File: config.mk
export PLATFORM = ihp-sg13g2
export DESIGN_NAME = serial_adder_ctrl
export DESIGN_NICKNAME = d
export VERILOG_FILES = /design/src/rtl/serial_adder_ctrl.sv
export SDC_FILE = /design/constraint.sdc
export NUM_CORES = 1
export LEC_CHECK = 0
export ABC_AREA = 1
export BUFFER_PORTS_ARGS = -buffer_cell sg13g2_buf_2
export CAP_MARGIN = 15
export CORE_MARGIN = 20
export CORE_UTILIZATION = 53
export CTS_CLUSTER_SIZE = 7
export DETAILED_ROUTE_END_ITERATION = 6
export PLACE_DENSITY = 0.89
export SYNTH_ARGS = -nofsm -noshare
export SYNTH_HDL_FRONTEND = slang
export SYNTH_SLANG_ARGS = --single-unit
File: constraint.sdc
create_clock -name i_clk -period 1.5 [get_ports i_clk]
set_input_delay 0.075 -clock i_clk [delete_from_list [all_inputs] [get_ports i_clk]]
set_output_delay 0.075 -clock i_clk [all_outputs]
set_load 0.005 [all_outputs]
File: src/rtl/serial_adder_ctrl.sv
// serial_adder_ctrl: adds two WIDTH-bit operands one bit per cycle, LSB
// first. A single full-adder step (two half adders and a carry flop) is
// reused for every bit. start/busy/done handshake; the outputs are registered.
//
// state   | meaning
// --------+-------------------------------------------------------------
// ST_IDLE | waiting for start; operands are captured on the accept edge
// ST_RUN  | one bit per cycle through the add cell, LSB first
// ST_DONE | one-cycle done pulse; sum/cout already loaded
module serial_adder_ctrl #(
  parameter int WIDTH = 8
) (
  input  logic             i_clk,
  input  logic             i_rst_n,
  input  logic             i_start,
  input  logic [WIDTH-1:0] i_a,
  input  logic [WIDTH-1:0] i_b,
  output logic             o_busy,
  output logic             o_done,
  output logic [WIDTH-1:0] o_sum,
  output logic             o_cout
);

  localparam int CW = $clog2(WIDTH + 1);
  localparam logic [CW-1:0] LastBit = CW'(WIDTH - 1);

  typedef enum logic [1:0] {
    ST_IDLE = 2'd0,
    ST_RUN  = 2'd1,
    ST_DONE = 2'd2
  } state_t;

  state_t           r_state;
  logic [WIDTH-1:0] r_a_sr;
  logic [WIDTH-1:0] r_b_sr;
  logic [WIDTH-1:0] r_sum_sr;
  logic             r_carry;
  logic [CW-1:0]    r_cnt;
  logic [WIDTH-1:0] r_sum;
  logic             r_cout;
  logic             r_busy;
  logic             r_done;

  logic             w_p;
  logic             w_g;
  logic             w_s;
  logic             w_t;
  logic             w_c_next;
  logic [WIDTH-1:0] w_sum_next;

  // The shared 1-bit add cell: two half adders plus carry merge.
  assign w_p      = r_a_sr[0] ^ r_b_sr[0];
  assign w_g      = r_a_sr[0] & r_b_sr[0];
  assign w_s      = w_p ^ r_carry;
  assign w_t      = w_p & r_carry;
  assign w_c_next = w_g | w_t;

  // The new sum bit enters at the MSB. After WIDTH shifts, bit 0 of the
  // operands has reached bit 0 of the sum. Written as shift/or so WIDTH=1
  // needs no special case.
  assign w_sum_next = (r_sum_sr >> 1) | (WIDTH'(w_s) << (WIDTH - 1));

  // Sequencer FSM with its datapath registers and registered outputs.
  always_ff @(posedge i_clk or negedge i_rst_n) begin
    if (!i_rst_n) begin
      r_state  <= ST_IDLE;
      r_a_sr   <= '0;
      r_b_sr   <= '0;
      r_sum_sr <= '0;
      r_carry  <= 1'b0;
      r_cnt    <= '0;
      r_sum    <= '0;
      r_cout   <= 1'b0;
      r_busy   <= 1'b0;
      r_done   <= 1'b0;
    end else begin
      case (r_state)
        ST_IDLE: begin
          if (i_start) begin
            r_a_sr   <= i_a;
            r_b_sr   <= i_b;
            r_sum_sr <= '0;
            r_carry  <= 1'b0;
            r_cnt    <= '0;
            r_busy   <= 1'b1;
            r_state  <= ST_RUN;
          end
        end
        ST_RUN: begin
          r_a_sr   <= r_a_sr >> 1;
          r_b_sr   <= r_b_sr >> 1;
          r_sum_sr <= w_sum_next;
          r_carry  <= w_c_next;
          r_cnt    <= r_cnt + CW'(1);
          if (r_cnt == LastBit) begin
            r_sum   <= w_sum_next;
            r_cout  <= w_c_next;
            r_busy  <= 1'b0;
            r_done  <= 1'b1;
            r_state <= ST_DONE;
          end
        end
        ST_DONE: begin
          r_done  <= 1'b0;
          r_state <= ST_IDLE;
        end
        default: begin
          r_busy  <= 1'b0;
          r_done  <= 1'b0;
          r_state <= ST_IDLE;
        end
      endcase
    end
  end

  assign o_busy = r_busy;
  assign o_done = r_done;
  assign o_sum  = r_sum;
  assign o_cout = r_cout;

endmodule

==> impl_metrics.py, run 1 <==
metrics = {
    "worst_setup_path": {
        "r2r_setup_slack_ns": 0.39,
        "critical_path.max_fanout": 7,
        "arrival_ns": 1.21,
        "reg2reg_depth": 7,
        "criticalPathCategory": "reg -> reg",
        "required_ns": 1.60,
        "critPathMaxStageDelay_ns": 0.24,
        "cp_cell_sequence": "inv_4, nor2_2, buf_1, inv_2, buf_1, o21ai_1, a21oi_1",
        "critPathSlowestCell": "dfrbpq_1",
        "cp_common_cell": "buf_1",
        "worstSetupEndpointType": "register",
        "critPathLaunchType": "register",
    },
    "synth": {
        "ys_warn_count": 1,
        "synth-seq-area-share": 0.6010,
        "synth_top_area_frac": 0.6010,
        "synth_cell_type_count": 16,
        "yosysMostFrequentCell": "nand2_1",
        "synthCells": 203,
        "syn_area_per_cell_sq_um": 16.46,
        "synth.largest_area_cell": "dfrbpq_1",
        "synthesis.area_sq_um": 3342,
        "syn_nets": 222,
        "synthTopCellsByArea": "dfrbpq_1 (60%), nand2_1 (13%), o21ai_1 (7.3%)",
        "ys.flop_type": "dfrbpq_1",
        "ys_seq_elements": 41,
        "synthTopCellsByCount": "nand2_1 (61), dfrbpq_1 (41), o21ai_1 (27)",
    },
    "cts": {
        "clk_pin_slew_ns": 0.04,
        "numClockSinks": 41,
        "cts_tree": "done",
        "htreeDepth": 3,
        "cts_setup_buffers": 0,
        "cts_resized": 0,
        "clockRootBuffer": "buf_4",
        "cts_hold_buf": 0,
        "clk_path_buf_depth": 2,
        "numCtsBuffers": 9,
        "clock_latency_ns": 0.22,
    },
    "pwr": {
        "pwr-share-comb": 0.250,
        "ir_drop_mv": 6.156,
        "swShare": 0.2629,
        "p_int_uw": 2757,
        "power_density_nw_per_um2": 989.1,
        "switchingPower_uw": 983.2,
        "clock_power_share": 0.127,
        "leakagePower_uw": 0.1571,
        "p_seq_frac": 0.622,
    },
    "hold_path": {
        "hold_path.class": "in -> reg",
        "whs_path_depth": 3,
    },
    "timing": {
        "min_period_ns": 1.111,
        "fin_crit_sh": 0.7406,
        "rsz0062_at_grt": "false",
        "fin_ws_ns": 0.3891,
        "slew_headroom": 0.8775,
        "tightest_slew_ns": 0.3071,
        "finalSetupTns_ns": 0,
        "finalSetupViolCount": 0,
        "timing.fmax_ghz": 0.9002,
        "drv_fanout": 0,
        "maxSlewViolCount": 0,
        "skew_ns": 0.005400,
        "hold_viol": 0,
    },
    "detailed_routing": {
        "drc": 0,
        "drt_iter0_drc": 84,
        "first_pass_iters": 4,
        "dr_total_vias": 1426,
        "wl_mm": 5.539,
        "drtAntennaViolNets": 0,
        "wl_per_cell_microns": 21.55,
        "vias_per_cell": 5.549,
    },
    "cells_and_area": {
        "fin_nets": 271,
        "fillers": 310,
        "drive_above_1_share": 0.1829,
        "areaGrowthSynthToFinish_pct": 13.14,
        "n_antenna_cell": 0,
    },
    "floorplanning": {
        "dieArea_sq_um": 14260,
        "die_y_microns": 119.4,
        "initial_utilization": 0.5582,
        "ios": 30,
        "std_cell_rows": 20,
        "core_area_sq_um": 5988,
        "die_x_microns": 119.4,
        "nWellTaps": 0,
    },
    "global_routing": {
        "grt_pass1_wl_mm": 8.913,
        "grt_overflow_total": 0,
        "antenna_found_initial": 0,
        "grt_max_degree": 9,
        "grtUsageTotal": 0.05783,
        "first_global_vias": 1453,
    },
    "place": {
        "pre_cts_ws_ns": 0.4083,
        "dp_hpwl_mm": 4.281,
        "gp_congestion": 0.4929,
        "numPortBuffers": 29,
    },
    "flow_run": {
        "drv_cap": 0,
    },
    "status": {
        "status": "completed",
    },
}
==> worst max-delay path: cells and delay by family (launching register included) <==
| kind | cells | cell delay, ns |
|---|---|---|
| and+or+nand+nor | 1 | 0.10 |
| buffers and inverters | 4 | 0.46 |
| AOI/OAI and AO/OA | 2 | 0.19 |
| DFF | 1 | 0.24 |
==> final timing paths <==
check                                        startpoint                       to
worst max register to register   r_state[0]$_DFFE_PN0P_    r_b_sr[1]$_DFFE_PN0P_
worst min-delay path                             i_b[7]    r_b_sr[7]$_DFFE_PN0P_
worst max-delay path             r_state[0]$_DFFE_PN0P_    r_b_sr[1]$_DFFE_PN0P_
worst min register to register  r_sum_sr[2]$_DFFE_PN0P_     o_sum[1]$_DFFE_PN0P_
max in group asynchronous                       i_rst_n     o_sum[3]$_DFFE_PN0P_
min in group asynchronous                       i_rst_n  r_sum_sr[7]$_DFFE_PN0P_
==> state kept, by name, indices dropped and copies added (netlist names) <==
register and count:
o_sum 8, r_b_sr 8, o_cout 1, o_busy 1
r_carry 1, r_a_sr 8, r_cnt 4, r_state 2
o_done 1, r_sum_sr 7
==> power groups by stage <==
| stage | sequential (uW) | combinational, uW | clock (uW) |
|---|---|---|---|
| final | 2330 | 937 | 475 |
| after floorplan | 2300 | 684 | 0 |
| after global routing | 2360 | 1070 | 527 |
| after detailed placement | 2340 | 934 | 0 |
| after CTS | 2330 | 947 | 488 |
| after global placement | 2340 | 885 | 0 |
==> routing by layer <==
| layer | routed length, microns | vias to the layer above | global-route usage |
|---|---|---|---|
| Metal4 | 112 | 0 | 0 |
| Metal2 | 3002 | 621 | 0.1485 |
| Metal3 | 2424 | 22 | 0.09033 |
| Metal5 | 0 | - | 0 |
| Metal1 | - | 783 | - |
==> metrics by stage <==
stage                     power, uW  std cells  hold slack, ns  cell area, sq um    util
after floorplan                2988        203          0.1720              3342       -
after global placement         3222        241          0.2496              3612  0.6033
after detailed placement       3278        241          0.2582              3612  0.6033
after CTS                      3764        257         0.02316              3781  0.6315
after global routing           3958        257         0.01058              3781  0.6315
final                          3740        257         0.03087              3781  0.6315
==> layout make-up <==
| type | instances | area, sq um | area share |
|---|---|---|---|
| clock buffer | 9 | 130.6 | 0.03455 |
| clock inverter | 7 | 38.10 | 0.01008 |
| inverter | 18 | 107.1 | 0.02831 |
| multi-input combinational | 137 | 1118 | 0.2956 |
| sequential | 41 | 2009 | 0.5312 |
| timing repair buffer | 45 | 379.2 | 0.1003 |
==> logic make-up (layout without fill, tap and decap cells) <==
group           Yosys count  after routing  share of synthesized area
buf+inv                  25             79                    0.06460
simple gates             92             92                     0.2106
flops                    41             41                     0.6010
xor+xnor                  1              1                   0.004343
compound gates           44             44                     0.1194
==> cell usage in the layout (no fill, tap or decap) <==
master / n
buf_4: 9
inv_4: 1
nand2_2: 3
inv_1: 22
buf_1: 16
a21oi_1: 17
dfrbpq_1: 41
nand2_1: 61
nand3_1: 2
inv_2: 2
nor2_2: 3
buf_2: 29
xnor2_1: 1
nor2_1: 21
o21ai_1: 27
nand3b_1: 2
Note: power is estimated with default switching activity, not from simulation.
==> run 2, diff against run 1 <==
Clock period 1.5 ns to 1.13 ns, I/O delays scaled along.
==> run 2 against run 1 <==
Compared with the run above:
- via count is 2.9% lower
- worst hold slack gained 0.028 ns
- clock power increased by 35%
- sequential power grew 32%
- critical endpoint is now r_a_sr[4]$_DFFE_PN0P_
- largest cell class unchanged
==> impl_metrics.py, run 2 (synthesis results as in run 1) <==
metrics = {
    "detailed_routing": {
        "wl_per_cell_microns": 20.06,
        "drtAntennaViolNets": 0,
        "wl_mm": 5.275,
        "dr_total_vias": 1384,
        "vias_per_cell": 5.262,
        "drc": 0,
        "drt_iter0_drc": 74,
        "first_pass_iters": 4,
    },
    "cts": {
        "clk_pin_slew_ns": 0.05,
        "cts_hold_buf": 2,
        "cts_setup_buffers": 0,
        "numCtsBuffers": 9,
        "numClockSinks": 41,
        "clockRootBuffer": "buf_4",
        "clock_latency_ns": 0.22,
        "cts_resized": 0,
        "clk_path_buf_depth": 2,
        "cts_tree": "done",
        "htreeDepth": 3,
    },
    "timing": {
        "hold_viol": 0,
        "maxSlewViolCount": 0,
        "finalSetupTns_ns": 0,
        "tightest_slew_ns": 0.1995,
        "fin_crit_sh": 0.9000,
        "skew_ns": 0.004549,
        "min_period_ns": 1.017,
        "finalSetupViolCount": 0,
        "timing.fmax_ghz": 0.9833,
        "drv_fanout": 0,
        "rsz0062_at_grt": "false",
        "slew_headroom": 0.9205,
    },
    "place": {
        "placedInstanceArea_sq_um": 3649,
        "gp_congestion": 0.4915,
        "dp.cells": 245,
        "numPortBuffers": 29,
        "dp_hpwl_mm": 4.062,
    },
    "global_routing": {
        "grt_max_degree": 9,
        "grt_pass1_wl_mm": 8.568,
        "grt_overflow_total": 0,
        "first_global_vias": 1409,
        "antenna_found_initial": 0,
        "grtUsageTotal": 0.05492,
    },
    "status": {
        "status": "completed",
    },
    "floorplanning": {
        "initial_utilization": 0.5582,
        "dieArea_sq_um": 14260,
        "std_cell_rows": 20,
        "core_area_sq_um": 5988,
        "ios": 30,
        "nWellTaps": 0,
        "die_x_microns": 119.4,
        "die_y_microns": 119.4,
    },
    "hold_path": {
        "hold_path.class": "in -> reg",
    },
    "worst_setup_path": {
        "r2r_start": "r_state[0]$_DFFE_PN0P_",
        "criticalPathCategory": "reg -> reg",
        "r2r_end": "r_a_sr[4]$_DFFE_PN0P_",
        "required_ns": 1.23,
        "arrival_ns": 1.11,
        "r2r_setup_slack_ns": 0.11,
        "critical_path.max_fanout": 8,
        "reg2reg_depth": 6,
        "critPathLaunchType": "register",
        "cp-endpoint": "r_a_sr[4]$_DFFE_PN0P_",
        "cp-startpoint": "r_state[0]$_DFFE_PN0P_",
        "worstSetupEndpointType": "register",
    },
    "cells_and_area": {
        "mostFrequentLayoutCells": "nand2_1 (61), dfrbpq_1 (41), buf_2 (29), o21ai_1 (27), inv_1 (22)",
        "final_common_cell": "nand2_1",
        "drive_above_1_share": 0.1825,
        "n_antenna_cell": 0,
        "fin_nets": 277,
        "areaGrowthSynthToFinish_pct": 15.20,
        "stdcell_area_sq_um": 3850,
        "fin_cells": 263,
    },
    "pwr": {
        "pwr-share-comb": 0.251,
        "ir_drop_mv": 11.15,
        "power_density_nw_per_um2": 1289,
        "switchingPower_uw": 1282,
        "p_int_uw": 3682,
        "clock_power_share": 0.129,
        "swShare": 0.2582,
        "leakagePower_uw": 0.1534,
        "p_seq_frac": 0.620,
    },
    "flow_run": {
        "drv_cap": 0,
    },
}
-- run 2: power by group through the flow --
stage / sequential (uW) / combinational [uW] / clock, uW
after floorplan: 3060 / 908 / 0
after global placement: 3090 / 1200 / 0
after detailed placement: 3110 / 1240 / 0
after CTS: 3090 / 1260 / 655
after global routing: 3130 / 1430 / 706
final: 3080 / 1240 / 639
-- run 2: worst min-delay path by stage --
stage | startpoint | endpoint | slack [ns] | cells past startpoint
floorplan | i_rst_n | o_busy$_DFFE_PN0P_ | 0.15 | 0
global placement | i_a[7] | r_a_sr[7]$_DFFE_PN0P_ | 0.23 | 3
detailed placement | i_b[7] | r_b_sr[7]$_DFFE_PN0P_ | 0.24 | 3
CTS | i_a[2] | r_a_sr[2]$_DFFE_PN0P_ | 0.05 | 3
global route | i_rst_n | r_sum_sr[6]$_DFFE_PN0P_ | 0.06 | 1
finish | i_a[5] | r_a_sr[5]$_DFFE_PN0P_ | 0.06 | 3
-- run 2: per-layer routing --
metal / vias up / global-route usage / routed length (microns)
Metal3: 17 / 0.08477 / 2300
Metal2: 573 / 0.1424 / 2878
Metal5: - / 0 / 0
Metal4: 0 / 0 / 96
Metal1: 794 / - / -
-- run 2: through the flow --
step                      total power, uW  hold WS (ns)  worst slack (ns)  utilization
after floorplan                      3967        0.1535            0.3263            -
after global placement               4291        0.2325            0.2033       0.6094
after detailed placement             4355        0.2362            0.1383       0.6094
after CTS                            5000       0.05198            0.1152       0.6430
after global routing                 5267       0.05934           0.03681       0.6430
final                                4963       0.05842            0.1130       0.6430
-- run 2: layout make-up --
class / instances / area (sq um)
clock inverter: 7 / 38.10
fill: 307 / 2137
multi-input combinational: 137 / 1118
clock buffer: 9 / 130.6
inverter: 18 / 107.1
timing repair buffer: 51 / 448.2
sequential: 41 / 2009
-- run 2: critical path: stages, from the launching register on --
cell      delay [ns]
dfrbpq_1        0.24
inv_4           0.04
nor2_2          0.12
buf_1           0.15
buf_1           0.18
nand2_1         0.08
a21oi_1         0.08
==> run 3, diff against run 2 <==
==> constraint.sdc (replaced) <==
create_clock -name i_clk -period 1.13 [get_ports i_clk]
set_input_delay 0 -clock i_clk [delete_from_list [all_inputs] [get_ports i_clk]]
set_output_delay 0 -clock i_clk [all_outputs]
set_load 0.005 [all_outputs]
==> run 3 against run 2 <==
Compared with the run above:
- clock skew about the same
- largest power group unchanged
- die area unchanged
- worst hold slack got worse by 0.050 ns
==> impl_metrics.py, run 3 (synthesis results as in run 1) <==
metrics = {
    "status": {
        "status": "completed",
    },
    "timing": {
        "finalSetupViolCount": 0,
        "drv_fanout": 0,
        "tightest_slew_ns": 0.2211,
        "finalSetupTns_ns": 0,
        "maxSlewViolCount": 0,
        "fin_crit_sh": 0.8851,
        "slew_headroom": 0.9118,
        "hold_viol": 0,
        "min_period_ns": 1.000,
        "rsz0062_at_grt": "false",
        "timing.fmax_ghz": 0.9999,
        "skew_ns": 0.004377,
    },
    "worst_setup_path": {
        "critical_path.max_fanout": 7,
        "crit_family": "simple AND/OR/NAND/NOR gates",
        "r2r_end": "o_sum[1]$_DFFE_PN0P_",
        "r2r_start": "r_state[0]$_DFFE_PN0P_",
        "crit_buf_inv": 2,
        "cp_cell_sequence": "inv_4, nor2_2, nand2_2, nor2_2, buf_1, nand2_1, nand2_1",
        "worstSetupEndpointType": "register",
        "required_ns": 1.24,
        "critPathLaunchType": "register",
        "r2r_setup_slack_ns": 0.13,
        "critPathSlowestCell": "dfrbpq_1",
        "arrival_ns": 1.11,
        "criticalPathCategory": "reg -> reg",
        "reg2reg_depth": 7,
        "critPathMaxStageDelay_ns": 0.24,
    },
    "detailed_routing": {
        "wl_metal4_microns": 324,
        "drc": 0,
        "wl_metal2_mm": 3.336,
        "vias_per_cell": 5.747,
        "dr_total_vias": 1569,
        "drtAntennaViolNets": 0,
        "drt_iter0_drc": 90,
        "wl_mm": 6.302,
        "first_pass_iters": 4,
        "wl_metal3_mm": 2.614,
        "wl_per_cell_microns": 23.08,
    },
    "pwr": {
        "power_density_nw_per_um2": 1269,
        "ir_drop_mv": 12.00,
        "swShare": 0.2701,
        "switchingPower_uw": 1370,
        "pwr-share-comb": 0.258,
        "p_int_uw": 3702,
        "leakagePower_uw": 0.1503,
        "clock_power_share": 0.129,
        "p_seq_frac": 0.612,
    },
    "hold_path": {
        "hold_path.class": "in -> reg",
        "hp-start": "i_b[6]",
        "whs_path_depth": 3,
        "holdPathEnd": "r_b_sr[6]$_DFFE_PN0P_",
    },
    "floorplanning": {
        "core_area_sq_um": 5988,
        "nWellTaps": 0,
        "die_x_microns": 119.4,
        "initial_utilization": 0.5582,
        "ios": 30,
        "dieArea_sq_um": 14260,
        "std_cell_rows": 20,
        "die_y_microns": 119.4,
    },
    "global_routing": {
        "first_global_vias": 1571,
        "grt_max_degree": 9,
        "grt_overflow_total": 0,
        "antenna_found_initial": 0,
        "grt_pass1_wl_mm": 9.936,
        "grtUsageTotal": 0.06474,
    },
    "cells_and_area": {
        "drive_above_1_share": 0.1832,
        "areaGrowthSynthToFinish_pct": 19.65,
        "mostFrequentLayoutCells": "nand2_1 (61), dfrbpq_1 (41), buf_2 (31), o21ai_1 (27), inv_1 (22)",
        "stdcell_area_sq_um": 3999,
        "fin_util": 0.6679,
        "final_common_cell": "nand2_1",
        "fillers": 285,
        "fin_nets": 287,
        "n_antenna_cell": 0,
    },
    "place": {
        "gp_congestion": 0.4913,
        "dp_hpwl_mm": 4.406,
        "numPortBuffers": 29,
        "placedInstanceArea_sq_um": 3667,
    },
    "cts": {
        "htreeDepth": 3,
        "clk_path_buf_depth": 2,
        "clk_pin_slew_ns": 0.05,
        "numClockSinks": 41,
        "cts_hold_buf": 9,
        "clock_latency_ns": 0.23,
        "cts_setup_buffers": 0,
        "numCtsBuffers": 9,
        "cts_tree": "done",
        "cts_resized": 0,
        "clockRootBuffer": "buf_4",
    },
    "flow_run": {
        "drv_cap": 0,
    },
}
[run 3: worst max path at each step]
stage / startpoint / end / slack (ns) / cells past startpoint
finish: r_state[0]$_DFFE_PN0P_ / o_sum[1]$_DFFE_PN0P_ / 0.13 / 7
global route: r_state[0]$_DFFE_PN0P_ / r_a_sr[2]$_DFFE_PN0P_ / 0.06 / 6
CTS: r_state[0]$_DFFE_PN0P_ / r_b_sr[0]$_DFFE_PN0P_ / 0.13 / 6
detailed placement: r_state[0]$_DFFE_PN0P_ / r_sum_sr[3]$_DFFE_PN0P_ / 0.16 / 6
global placement: r_state[0]$_DFFE_PN0P_ / r_b_sr[5]$_DFFE_PN0P_ / 0.20 / 6
floorplan: r_state[0]$_DFFE_PN0P_ / r_cnt[2]$_DFFE_PN0P_ / 0.33 / 6
[run 3: tightest hold or removal path, cell delays in order]
cell	delay (ns)
buf_2	0.06
o21ai_1	0.09
a21oi_1	0.06
[run 3: layout make-up]
cell class / instances / area, sq um / share of cell area
repair buffers: 61 / 596.9 / 0.1493
flip-flops and latches: 41 / 2009 / 0.5023
clock buffers: 9 / 130.6 / 0.03267
clock inverters: 7 / 38.10 / 0.009528
multi-input cells: 137 / 1118 / 0.2795
inverters: 18 / 107.1 / 0.02677
[run 3: power by group through the flow]
| stage | combinational, uW | sequential (uW) | clock (uW) |
|---|---|---|---|
| finish | 1310 | 3110 | 655 |
| CTS | 1310 | 3110 | 662 |
| global placement | 1200 | 3100 | 0 |
| floorplan | 908 | 3060 | 0 |
| detailed placement | 1260 | 3130 | 0 |
| global route | 1480 | 3150 | 715 |
[run 3: stage by stage]
step | worst slack, ns | hold WS, ns | std cells | total power, uW
after floorplan | 0.3263 | 0.09701 | 203 | 3967
after global placement | 0.1976 | 0.1739 | 247 | 4304
after detailed placement | 0.1609 | 0.1827 | 247 | 4383
after CTS | 0.1283 | 0.0008555 | 272 | 5082
after global routing | 0.05722 | 0.006898 | 273 | 5350
final | 0.1299 | 0.008482 | 273 | 5073
[run 3: metal layers]
metal   track usage  share of wire  up-vias
Metal1            -              -      811
Metal2       0.1787           0.53      690
Metal3      0.09185           0.41       65
Metal4            0          0.051        3
Metal5            0         0.0041        -
